--- config.mk ---
export PLATFORM = ihp-sg13g2
export DESIGN_NAME = instruction_fetch
export DESIGN_NICKNAME = d
export VERILOG_FILES = /design/src/rtl/fetch_pkg.sv /design/src/rtl/program_counter.sv /design/src/rtl/instruction_fetch.sv
export SDC_FILE = /design/constraint.sdc
export NUM_CORES = 1
export LEC_CHECK = 0
export ABC_AREA = 0
export BUFFER_PORTS_ARGS = -buffer_cell sg13g2_buf_2
export CAP_MARGIN = 20
export CORE_ASPECT_RATIO = 0.6
export CORE_MARGIN = 35
export CORE_UTILIZATION = 35
export CTS_CLUSTER_SIZE = 6
export DETAILED_ROUTE_END_ITERATION = 12
export GPL_ROUTABILITY_DRIVEN = 0
export HOLD_SLACK_MARGIN = 0.15
export PLACE_DENSITY = 0.58
export SYNTH_ARGS = -nofsm -noshare
export SYNTH_HDL_FRONTEND = slang
export SYNTH_HIERARCHICAL = 1
export SYNTH_SLANG_ARGS = --single-unit
--- constraint.sdc ---
create_clock -name Clock -period 4.1 [get_ports Clock]
set_input_delay 0.41 -clock Clock [delete_from_list [all_inputs] [get_ports Clock]]
set_output_delay 0.41 -clock Clock [all_outputs]
set_load 0.01 [all_outputs]
--- src/rtl/fetch_pkg.sv ---
// Shared types and constants for the RV32I instruction fetch stage.
package fetch_pkg;

  typedef enum logic [1:0] {
    IDLE  = 2'd0,
    REQ   = 2'd1,
    FLUSH = 2'd2
  } fetch_state_t;

  localparam logic [31:0] NOP_INSTR_DEF = 32'h0000_0013;
  localparam logic [31:0] PC_STEP       = 32'd4;
  localparam logic [31:0] ALIGN_MASK    = 32'hFFFF_FFFC;

  function automatic logic [31:0] align_pc(input logic [31:0] addr);
    return addr & ALIGN_MASK;
  endfunction

endpackage

--- src/rtl/program_counter.sv ---
// Program counter register: redirect load has priority over sequential advance.
module program_counter
  import fetch_pkg::*;
#(
  parameter logic [31:0] RESET_PC = 32'h0000_0000
) (
  input  logic        clk,
  input  logic        rst,
  input  logic        load,
  input  logic [31:0] load_pc,
  input  logic        advance,
  input  logic [31:0] advance_base,
  output logic [31:0] pc
);

  always_ff @(posedge clk or posedge rst) begin
    if (rst) begin
      pc <= RESET_PC;
    end else if (load) begin
      pc <= align_pc(load_pc);
    end else if (advance) begin
      pc <= advance_base + PC_STEP;
    end
  end

endmodule

--- src/rtl/instruction_fetch.sv ---
// Fetch stage: request-and-wait memory interface, single-entry output slot, redirect flushing.
module instruction_fetch
  import fetch_pkg::*;
#(
  parameter logic [31:0] RESET_PC  = 32'h0000_0000,
  parameter logic [31:0] NOP_INSTR = NOP_INSTR_DEF
) (
  input  logic        Clock,
  input  logic        Reset,
  output logic        Mem_Req,
  output logic [31:0] Mem_Addr,
  input  logic        Mem_Ready,
  input  logic [31:0] Mem_Data,
  input  logic        Branch_Taken,
  input  logic [31:0] Branch_Target,
  input  logic        Stall,
  output logic [31:0] Instruction,
  output logic [31:0] Instruction_PC,
  output logic        Instruction_Valid
);

  fetch_state_t state, state_nxt;
  logic [31:0]  pc;
  logic [31:0]  req_addr_p0;
  logic         req_raw;
  logic         capture;
  logic         latch_addr;
  logic [31:0]  instr_p1;
  logic [31:0]  pc_p1;
  logic         vld_p1;

  program_counter #(
    .RESET_PC(RESET_PC)
  ) u_pc (
    .clk         (Clock),
    .rst         (Reset),
    .load        (Branch_Taken),
    .load_pc     (Branch_Target),
    .advance     (capture),
    .advance_base(Mem_Addr),
    .pc          (pc)
  );

  always_ff @(posedge Clock or posedge Reset) begin
    if (Reset) begin
      state <= IDLE;
    end else begin
      state <= state_nxt;
    end
  end

  always_comb begin
    state_nxt = state;
    case (state)
      IDLE: begin
        if (req_raw && !Mem_Ready) state_nxt = REQ;
      end
      REQ: begin
        if (Mem_Ready)         state_nxt = IDLE;
        else if (Branch_Taken) state_nxt = FLUSH;
      end
      FLUSH: begin
        if (Mem_Ready) state_nxt = IDLE;
      end
      default: state_nxt = IDLE;
    endcase
  end

  // Once a request is outstanding the address must not move, even across a redirect.
  always_comb begin
    req_raw    = 1'b0;
    Mem_Addr   = pc;
    capture    = 1'b0;
    latch_addr = 1'b0;
    case (state)
      IDLE: begin
        req_raw    = (!vld_p1 || !Stall) && !Branch_Taken;
        Mem_Addr   = pc;
        capture    = req_raw && Mem_Ready;
        latch_addr = req_raw && !Mem_Ready;
      end
      REQ: begin
        req_raw  = 1'b1;
        Mem_Addr = req_addr_p0;
        capture  = Mem_Ready && !Branch_Taken;
      end
      FLUSH: begin
        req_raw  = 1'b1;
        Mem_Addr = req_addr_p0;
      end
      default: begin
        req_raw = 1'b0;
      end
    endcase
    Mem_Req = req_raw && !Reset;
  end

  // ---- stage p0: outstanding request address ----
  always_ff @(posedge Clock) begin
    if (latch_addr) begin
      req_addr_p0 <= pc;
    end
  end

  // ---- stage p1: output slot toward decode ----
  always_ff @(posedge Clock or posedge Reset) begin
    if (Reset) begin
      vld_p1   <= 1'b0;
      instr_p1 <= NOP_INSTR;
      pc_p1    <= 32'h0000_0000;
    end else if (Branch_Taken) begin
      vld_p1   <= 1'b0;
      instr_p1 <= NOP_INSTR;
    end else if (capture) begin
      vld_p1   <= 1'b1;
      instr_p1 <= Mem_Data;
      pc_p1    <= Mem_Addr;
    end else if (vld_p1 && !Stall) begin
      vld_p1   <= 1'b0;
      instr_p1 <= NOP_INSTR;
    end
  end

  assign Instruction       = instr_p1;
  assign Instruction_PC    = pc_p1;
  assign Instruction_Valid = vld_p1;

endmodule

==> results of run 1 <==
[path summary, 6_finish.rpt]
check,startpoint,end,slack [ps]
worst max register to register,state[1],u_pc/pc[31],1250
max in group asynchronous,Reset,Instruction_PC[17],2770
worst min register to register,Instruction[30],Instruction[30],310
worst min-delay path,Branch_Target[3],u_pc/pc[3],220
min in group asynchronous,Reset,Instruction_Valid,400
worst max-delay path,state[1],u_pc/pc[31],1250
[cell type report]
| type | count | area (sq um) |
|---|---|---|
| Inverter | 20 | 109 |
| Multi-Input combinational cell | 370 | 4830 |
| Clock buffer | 49 | 1500 |
| Sequential cell | 131 | 6420 |
| Tie cell | 32 | 232 |
| Timing Repair Buffer | 228 | 1950 |
| Clock inverter | 3 | 16.3 |
| Fill cell | 1861 | 17200 |
[metrics by stage]
step	utilization [%]	area [sq um]
after global placement	42.0	13500
final	46.7	15100
after CTS	46.7	15100
after detailed placement	42.0	13500
after floorplan	-	12000
after global routing	46.7	15100
[per-layer routing]
metal | GRT usage (%) | vias to the layer above | wire length, microns
Metal1 | - | 2655 | -
Metal2 | 15.1 | 2416 | 16800
Metal5 | 0 | - | 0
Metal4 | 0 | 0 | 211
Metal3 | 9.84 | 58 | 13600
[layout by cell type, fill, tap and decap left out, types with 2 or more instances in the layout]
| cell type | instances |
|---|---|
| nand3_1 | 21 |
| buf_16 | 16 |
| and3_1 | 3 |
| nand3b_1 | 4 |
| and4_1 | 33 |
| nand4_1 | 14 |
| a21oi_1 | 26 |
| and2_1 | 7 |
| nor4_1 | 5 |
| a22oi_1 | 13 |
| nor2_1 | 11 |
| mux2_1 | 68 |
| xnor2_1 | 10 |
| buf_2 | 164 |
| tiehi | 32 |
| dfrbpq_1 | 131 |
| nor2b_1 | 7 |
| o21ai_1 | 22 |
| mux2_2 | 32 |
| buf_8 | 33 |
| buf_1 | 64 |
| inv_1 | 23 |
| nand2_1 | 26 |
| nor3_1 | 6 |
| a21o_1 | 40 |
| or4_1 | 4 |
| nor4_2 | 2 |
| xor2_1 | 11 |
| nand2b_1 | 3 |
[kinds of logic (layout without fill, tap and decap cells)]
kind of cell | after synthesis | after routing | synth area share [%]
buf+inv | 62 | 300 | 4.73
simple gates | 147 | 147 | 13.2
other cells | 1 | 32 | 0.0614
compound gates | 102 | 102 | 9.30
flops | 131 | 131 | 54.3
xor+xnor | 21 | 21 | 2.58
mux | 100 | 100 | 15.8
[critical path, stage by stage (launching register included)]
cell and delay (ps):
dfrbpq_1 270, xor2_1 370, buf_1 290, buf_1 270
buf_1 290, mux2_2 230, nand4_1 230, nor4_1 340
nand4_1 210, nor4_1 130, nand3b_1 100
[sequential cells by signal, summed over array words and instances (netlist names)]
| name | count |
|---|---|
| Instruction_PC | 32 |
| Instruction_Valid | 1 |
| u_pc/pc | 32 |
| Instruction | 32 |
| req_addr_p0 | 32 |
| state | 2 |
[power by group through the flow]
| stage | sequential, W | clock, W | combinational, W |
|---|---|---|---|
| after floorplan | 0.00218 | 0 | 0.000411 |
| after global placement | 0.00217 | 0 | 0.000723 |
| after detailed placement | 0.00218 | 0 | 0.000734 |
| after CTS | 0.00217 | 0.00164 | 0.000738 |
| after global routing | 0.00219 | 0.00171 | 0.000793 |
| final | 0.00216 | 0.00163 | 0.000720 |
==> metrics.md, run 1 <==
| Metric | Value |
|---|---|
| Post-CTS resize count | `0` |
| Pint | `0.00359 W` |
| Final Cycle Share | `69.5%` |
| Sw power | `0.000930 W` |
| Total core area | `32300 sq um` |
| Logic pwr share | `15.9%` |
| Initial core utilization | `36.6%` |
| Rel. slew slack | `78.1%` |
| Die X | `307 microns` |
| FF-to-FF path depth | `10` |
| Worst IR Drop VDD | `3580 uV` |
| WL final | `30.7 mm` |
| Port buffer count | `164` |
| Setup ws final | `1250 ps` |
| Post-CTS setup buffer count | `0` |
| Post-synth top area share | `54.3%` |
| Setup TNS | `0 ps` |
| Row cnt | `36` |
| Static leakage | `1180 nW` |
| Main synth FF type | `dfrbpq_1` |
| Violated checks | `fanout limit` |
| Max-Cap Viols | `0` |
| Clock Latency Late Sink | `370 ps` |
| Setup crit start kind | `register` |
| Place WS | `1250 ps` |
| Seq cells post-synth | `131` |
| Clk buf depth | `3` |
| Worst Tran Pin Value | `548 ps` |
| Antenna violations before repair | `0` |
| Dominant cells by area after synthesis | `dfrbpq_1 (54%), mux2_1 (10%), mux2_2 (5.4%), a21o_1 (4.3%), and4_1 (4.1%)` |
| Synth Instances | `564` |
| CTS tree | `done` |
| Vias in the first global route | `5566` |
| CTS root buffer | `buf_8` |
| Clock-pin slew on the worst setup and hold paths | `20 ps` |
| Hold path cells | `3` |
| # placed instances | `781` |
| Hold Slack | `220 ps` |
| Critical path peak fanout | `8` |
| Clock sinks | `131` |
| # diodes | `0` |
| Post-DP HPWL | `24.4 mm` |
| Die footprint | `65200 sq um` |
| First-pass GRT wire length | `44.8 mm` |
| CTS Buf Count | `49` |
| Min-delay worst type | `input port to register` |
| Final hold viol count | `0` |
| Period minus WS final | `2850 ps` |
| WP data arrival | `3090 ps` |
| Tap cell count | `0` |
| Power, Total | `0.00452 W` |
| CP endpoint kind | `register` |
| RSZ-0062 raised after global routing | `false` |
| Fmax | `351 MHz` |
| Via count | `5129` |
| Non-filler instance count after layout | `833` |
| Final setup viols | `0` |
| Switching fraction of total power | `20.6%` |
| Die Ht | `212 microns` |
| Clock share of power | `36.1%` |
| Final Slew Violations | `0` |
| H-tree depth | `5` |
| Final global-route overflow total | `0` |
| Number of detailed-route iterations in the first pass | `4` |
| Count leader, synth | `dfrbpq_1` |
| Final net count | `901` |
| Synthesized area | `11800 sq um` |
| CP Class | `register to register` |
| Synth warnings | `4` |
| Vias per std cell | `6.16` |
| Initial DRC count | `289` |
| Ports | `167` |
| Avg Inst Size Synth | `20.9 sq um` |
| Synth area leader | `dfrbpq_1` |
| Wire per inst | `36.8 microns` |
| Yosys cell types | `31` |
| Share of power burned in registers | `47.9%` |
| Top cells by count, synth | `dfrbpq_1 (131), mux2_1 (68), a21o_1 (40), and4_1 (33), mux2_2 (32)` |
| Residual DRC | `0` |
| Setup Skew | `6.84 ps` |
| Cell Pwr Density | `300 nW/um^2` |
| Post-route ant nets | `0` |
| Status | `complete, but fails checks` |
| Share of layout cells above drive strength 1 | `29.8%` |
| Layout area overhead | `27.5%` |
| GRT Total Usage | `6.10%` |
| Max-fanout violation count | `1` |
| Largest net degree at the start of global routing | `17` |
| Worst EP required | `4340 ps` |
| Seq/Total Area, Yosys | `54.3%` |
| Hold buffer count at CTS | `0` |
Note: power is estimated with default switching activity, not from simulation.
==> run 2, diff against run 1 <==
--- a/config.mk
+++ b/config.mk
@@ -15,7 +15,7 @@
 export DETAILED_ROUTE_END_ITERATION = 12
 export GPL_ROUTABILITY_DRIVEN = 0
 export HOLD_SLACK_MARGIN = 0.15
-export PLACE_DENSITY = 0.58
+export PLACE_DENSITY = 0.6
 export SYNTH_ARGS = -nofsm -noshare
 export SYNTH_HDL_FRONTEND = slang
 export SYNTH_HIERARCHICAL = 1
==> constraint.sdc (replaced) <==
create_clock -name Clock -period 2.4 [get_ports Clock]
set_input_delay 0.24 -clock Clock [delete_from_list [all_inputs] [get_ports Clock]]
set_output_delay 0.24 -clock Clock [all_outputs]
set_load 0.01 [all_outputs]
==> metrics.md, run 2 (same netlist as run 1, synthesis figures left out) <==
| Metric | Value |
|---|---|
| Hold path cells | `4 (+1)` |
| CTS Buf Count | `49 (unchanged)` |
| Setup crit start kind | `register` |
| Residual DRC | `0 (unchanged)` |
| Non-filler instance count after layout | `911 (+9.4%)` |
| WL final | `31.6 mm (+3.1%)` |
| Rel. slew slack | `78.9% (+0.75 points)` |
| Final global-route overflow total | `0 (unchanged)` |
| Static leakage | `1140 nW (-3.7%)` |
| Ports | `167 (unchanged)` |
| Final net count | `979 (+8.7%)` |
| Hold Crit Start | `Branch_Taken` |
| CTS root buffer | `buf_8` |
| Final hold viol count | `0 (unchanged)` |
| Row cnt | `36 (unchanged)` |
| Worst reg-to-reg setup slack | `290 ps (-960 ps)` |
| Critical path origin | `state[0]` |
| Die footprint | `65200 sq um (unchanged)` |
| Filler cell count | `1783 (-4.2%)` |
| Worst EP required | `2650 ps (-1690 ps)` |
| # placed instances | `792 (+1.4%)` |
| Commonest non-fill, non-tap cell in the layout | `buf_2` |
| Post-route ant nets | `0 (unchanged)` |
| Via count | `5516 (+7.5%)` |
| Fmax | `474 MHz (+35%)` |
| CP endpoint kind | `register` |
| Worst IR Drop VDD | `10700 uV (+200%)` |
| # diodes | `0 (unchanged)` |
| Initial DRC count | `393 (+36%)` |
| Number of detailed-route iterations in the first pass | `4 (unchanged)` |
| WP data arrival | `2360 ps (-730 ps)` |
| GRT Total Usage | `6.35% (+0.25 points)` |
| Initial core utilization | `36.6% (unchanged)` |
| Vias in the first global route | `6006 (+7.9%)` |
| Dpl cell area | `13700 sq um (+0.86%)` |
| CTS tree | `done` |
| Max-Cap Viols | `0 (unchanged)` |
| Critical path peak fanout | `8 (unchanged)` |
| Final Slew Violations | `0 (unchanged)` |
| Commonest cells after routing, fill and taps aside | `buf_2 (166), dfrbpq_1 (131), buf_1 (73)` |
| Layout area overhead | `37.6%` |
| Max-fanout violation count | `1 (unchanged)` |
| Die Ht | `212 microns (unchanged)` |
| Worst Tran Pin Value | `529 ps (-18.8 ps)` |
| Clock-pin slew on the worst setup and hold paths | `20 ps (about the same)` |
| Final Cycle Share | `87.9% (+18 points)` |
| Worst r2r dst | `u_pc/pc[10]` |
| Cell Pwr Density | `480 nW/um^2 (+60%)` |
| FF-to-FF path depth | `9 (-1)` |
| Status | `complete, but fails checks` |
| RSZ-0062 raised after global routing | `false` |
| Design area | `16300 sq um (+7.9%)` |
| Clock sinks | `131 (unchanged)` |
| Clock Latency Late Sink | `370 ps (about the same)` |
| Vias per std cell | `6.05 (-1.7%)` |
| Clk buf depth | `3 (unchanged)` |
| Hold Path End | `state[0]` |
| Period minus WS final | `2110 ps (-742 ps)` |
| H-tree depth | `5 (unchanged)` |
| Final setup viols | `0 (unchanged)` |
| Setup Skew | `6.05 ps (-0.791 ps)` |
| First-pass GRT wire length | `46.5 mm (+3.9%)` |
| Post-DP HPWL | `24.6 mm (+0.61%)` |
| Min-delay worst type | `input port to register` |
| Antenna violations before repair | `0 (unchanged)` |
| Wire per inst | `34.7 microns (-5.7%)` |
| CP Class | `register to register` |
| Share of layout cells above drive strength 1 | `27.7% (-2.1 points)` |
| Worst flop-to-flop path startpoint | `state[0]` |
| Largest net degree at the start of global routing | `17 (unchanged)` |
| Setup TNS | `0 ps (unchanged)` |
| Die X | `307 microns (unchanged)` |
| Post-CTS resize count | `0 (unchanged)` |
| Total core area | `32300 sq um (unchanged)` |
| Violated checks | `fanout limit` |
| Port buffer count | `164 (unchanged)` |
| Tap cell count | `0 (unchanged)` |
-- run 2: worst max path at each step --
stage | to | slack, ps
3_5_place_dp | u_pc/pc[31] | 150
4_1_cts | u_pc/pc[10] | 60
6_report | u_pc/pc[10] | 290
2_1_floorplan | u_pc/pc[23] | 560
3_3_place_gp | u_pc/pc[31] | 210
5_1_grt | u_pc/pc[10] | 80
-- run 2: metrics by stage --
step	util, %	worst slack, ps	hold WS, ps	power [W]
global route	50.4	84.0	171	0.00811
detailed placement	42.3	155	301	0.00499
finish	50.4	290	189	0.00779
floorplan	-	560	291	0.00443
global placement	42.3	205	298	0.00496
CTS	50.3	56.1	161	0.00786
-- run 2: where the power goes --
group	internal, W	switching [W]	total (W)
sequential	0.00354	0.000157	0.00370
combinational	0.000681	0.000638	0.00132
clock	0.00198	0.000802	0.00278
-- run 2: layout make-up --
cell class,instances,area (sq um),share of cell area [%]
timing repair buffer,306,3140,19.3
sequential,131,6420,39.5
multi-input combinational,370,4830,29.7
clock buffer,49,1500,9.25
clock inverter,3,16.3,0.100
inverter,20,109,0.670
tie,32,232,1.43
-- run 2: worst max-delay path, stage by stage (launching register included) --
cell	delay (ps)
dfrbpq_1	180
buf_1	150
nand3b_1	200
nand3_1	390
inv_1	250
buf_1	210
o21ai_1	90
a21oi_1	80
a21o_1	80
dlygate4sd3_1	360
-- run 2: metal layers --
| metal | vias to the layer above | global-route usage (%) | wire, microns |
|---|---|---|---|
| Metal2 | 2609 | 15.4 | 17000 |
| Metal4 | 0 | 0.181 | 603 |
| Metal3 | 85 | 10.4 | 14000 |
| Metal5 | - | 0 | 0 |
| Metal1 | 2822 | - | - |
-- run 2: repair_timing --
action / in CTS / in global routing
setup endpoints to repair: 0 / 7
hold buffers: 65 / 0
setup buffers: 0 / 2
endpoints found under the hold margin: 65 / 0
==> run 3, diff against run 2 <==
--- a/config.mk
+++ b/config.mk
@@ -15,7 +15,8 @@
 export DETAILED_ROUTE_END_ITERATION = 12
 export GPL_ROUTABILITY_DRIVEN = 0
 export HOLD_SLACK_MARGIN = 0.15
-export PLACE_DENSITY = 0.6
+export PLACE_DENSITY = 0.58
+export SKIP_CTS_REPAIR_TIMING = 1
 export SYNTH_ARGS = -nofsm -noshare
 export SYNTH_HDL_FRONTEND = slang
 export SYNTH_HIERARCHICAL = 1
==> constraint.sdc (replaced) <==
create_clock -name Clock -period 2.3 [get_ports Clock]
set_input_delay 0.23 -clock Clock [delete_from_list [all_inputs] [get_ports Clock]]
set_output_delay 0.23 -clock Clock [all_outputs]
set_load 0.01 [all_outputs]
==> metrics.md, run 3 (same netlist as run 1, synthesis figures left out) <==
| Metric | Value |
|---|---|
| Setup Skew | `7.32 ps (+1.27 ps)` |
| Largest net degree at the start of global routing | `17 (unchanged)` |
| Clock-pin slew on the worst setup and hold paths | `20 ps (about the same)` |
| CTS tree | `done` |
| Post-DP HPWL | `24.5 mm (-0.42%)` |
| Total core area | `32300 sq um (unchanged)` |
| Filler cell count | `1810 (+1.5%)` |
| Final net count | `982 (+0.31%)` |
| Metal4 WL | `590 microns (-2.2%)` |
| Die Ht | `212 microns (unchanged)` |
| RSZ-0062 raised after global routing | `false` |
| Worst IR Drop VDD | `5120 uV (-52%)` |
| Row cnt | `36 (unchanged)` |
| Period minus WS final | `2100 ps (-7.11 ps)` |
| Residual DRC | `0 (unchanged)` |
| Status | `complete, but fails checks` |
| CP top delay family | `simple AND/OR/NAND/NOR gates` |
| Share of layout cells above drive strength 1 | `28.0% (+0.35 points)` |
| Final Slew Violations | `0 (unchanged)` |
| Vias per std cell | `5.98 (-1.3%)` |
| Layout area overhead | `38.1%` |
| WL final | `31.5 mm (-0.26%)` |
| Final global-route overflow total | `0 (unchanged)` |
| Clock sinks | `131 (unchanged)` |
| Final setup viols | `0 (unchanged)` |
| Cell Pwr Density | `498 nW/um^2 (+3.9%)` |
| Vias in the first global route | `5711 (-4.9%)` |
| Initial DRC count | `262 (-33%)` |
| Metal2 wire length | `17.1 mm (+0.74%)` |
| H-tree depth | `5 (unchanged)` |
| First-pass GRT wire length | `44.9 mm (-3.4%)` |
| # diodes | `0 (unchanged)` |
| Static leakage | `1130 nW (-1.0%)` |
| CTS root buffer | `buf_8` |
| Fmax | `476 MHz (+0.34%)` |
| Clock Latency Late Sink | `370 ps (about the same)` |
| CP dominant cell by count | `nand4_1` |
| Min-delay worst type | `input port to asynchronous set/reset pin` |
| GRT Total Usage | `6.17% (-0.18 points)` |
| Clk buf depth | `3 (unchanged)` |
| CP Class | `register to register` |
| Via count | `5464 (-0.94%)` |
| Port buffer count | `164 (unchanged)` |
| Crit path max-delay cell type | `nand4_1` |
| Final Cycle Share | `91.4% (+3.5 points)` |
| CTS Buf Count | `49 (unchanged)` |
| Tap cell count | `0 (unchanged)` |
| Critical path peak fanout | `8 (unchanged)` |
| WP data arrival | `2340 ps (-20 ps)` |
| Commonest cells after routing, fill and taps aside | `buf_2 (166), dfrbpq_1 (131), buf_1 (73)` |
| Setup TNS | `0 ps (unchanged)` |
| Rel. slew slack | `82.4% (+3.5 points)` |
| Area of the multi-input gates | `4840 sq um (+0.23%)` |
| Number of detailed-route iterations in the first pass | `5 (+1)` |
| Wire per inst | `34.5 microns (-0.59%)` |
| Slowest stage delay, CP | `280 ps (-110 ps)` |
| FF/Latch Area | `6420 sq um (unchanged)` |
| Commonest non-fill, non-tap cell in the layout | `buf_2` |
| Final hold viol count | `0 (unchanged)` |
| Violated checks | `fanout limit` |
| Cell Chain, Critical Path | `xor2_1 -> buf_2 -> mux2_2 -> nand4_1 -> buf_1 -> nor2_1 -> nand4_1 -> nor4_1 -> nand3b_1` |
| Initial core utilization | `36.6% (unchanged)` |
| Max-Cap Viols | `0 (unchanged)` |
| Worst Tran Pin Value | `442 ps (-87.5 ps)` |
| WL Metal3 | `13.8 mm (-1.5%)` |
| Setup crit start kind | `register` |
| Worst EP required | `2540 ps (-110 ps)` |
| Post-route ant nets | `0 (unchanged)` |
| Antenna violations before repair | `0 (unchanged)` |
| Buffers plus inverters on the worst setup path | `2 (-2)` |
| Hold Slack | `227 ps (+38.5 ps)` |
| Max-fanout violation count | `1 (unchanged)` |
| Ports | `167 (unchanged)` |
| Die X | `307 microns (unchanged)` |
| Die footprint | `65200 sq um (unchanged)` |
| CP endpoint kind | `register` |
[run 3: cell count changes in the layout (fill, tap and decap cells not counted), sizes merged]
cell and delta:
buf +3
[run 3: cell type report]
cell class              instances  area share [%]
tie cells                      32            1.42
flip-flops and latches        131            39.3
repair buffers                309            19.6
clock inverters                 3           0.100
clock buffers                  49            9.22
multi-input cells             370            29.7
inverters                      20           0.667
[run 3: per-stage QoR]
stage / cell area [sq um] / instances / util (%) / power, W / worst slack, ps
3_5_place_dp: 13700 / 795 / 42.4 / 0.00520 / 91.1
2_1_floorplan: 12000 / 595 / - / 0.00462 / 460
5_1_grt: 16300 / 914 / 50.6 / 0.00846 / 9.31
3_3_place_gp: 13700 / 795 / 42.4 / 0.00517 / 144
6_report: 16300 / 914 / 50.6 / 0.00813 / 197
4_1_cts: 15200 / 847 / 47.1 / 0.00813 / 70.3
[run 3: path summary, 6_finish.rpt]
kind,from,to,slack (ps),cells after the start
setup / recovery,state[0],u_pc/pc[31],200,9
hold / removal,Reset,u_pc/pc[11],230,2
setup reg to reg,state[0],u_pc/pc[31],200,9
hold reg to reg,Instruction[12],Instruction[12],310,1
max in group asynchronous,Reset,u_pc/pc[22],1540,4
min in group Clock,Instruction[12],Instruction[12],310,1
[run 3: where the power goes]
group	switching (W)	internal, W
clock network	0.000843	0.00206
logic	0.000662	0.000707
registers	0.000164	0.00369
[run 3: per-layer routing]
layer	GRT usage, %	vias up	part of all wire (%)
Metal5	0	-	0.060
Metal2	15.0	2568	54
Metal1	-	2821	-
Metal4	0	3	1.9
Metal3	10.1	72	44
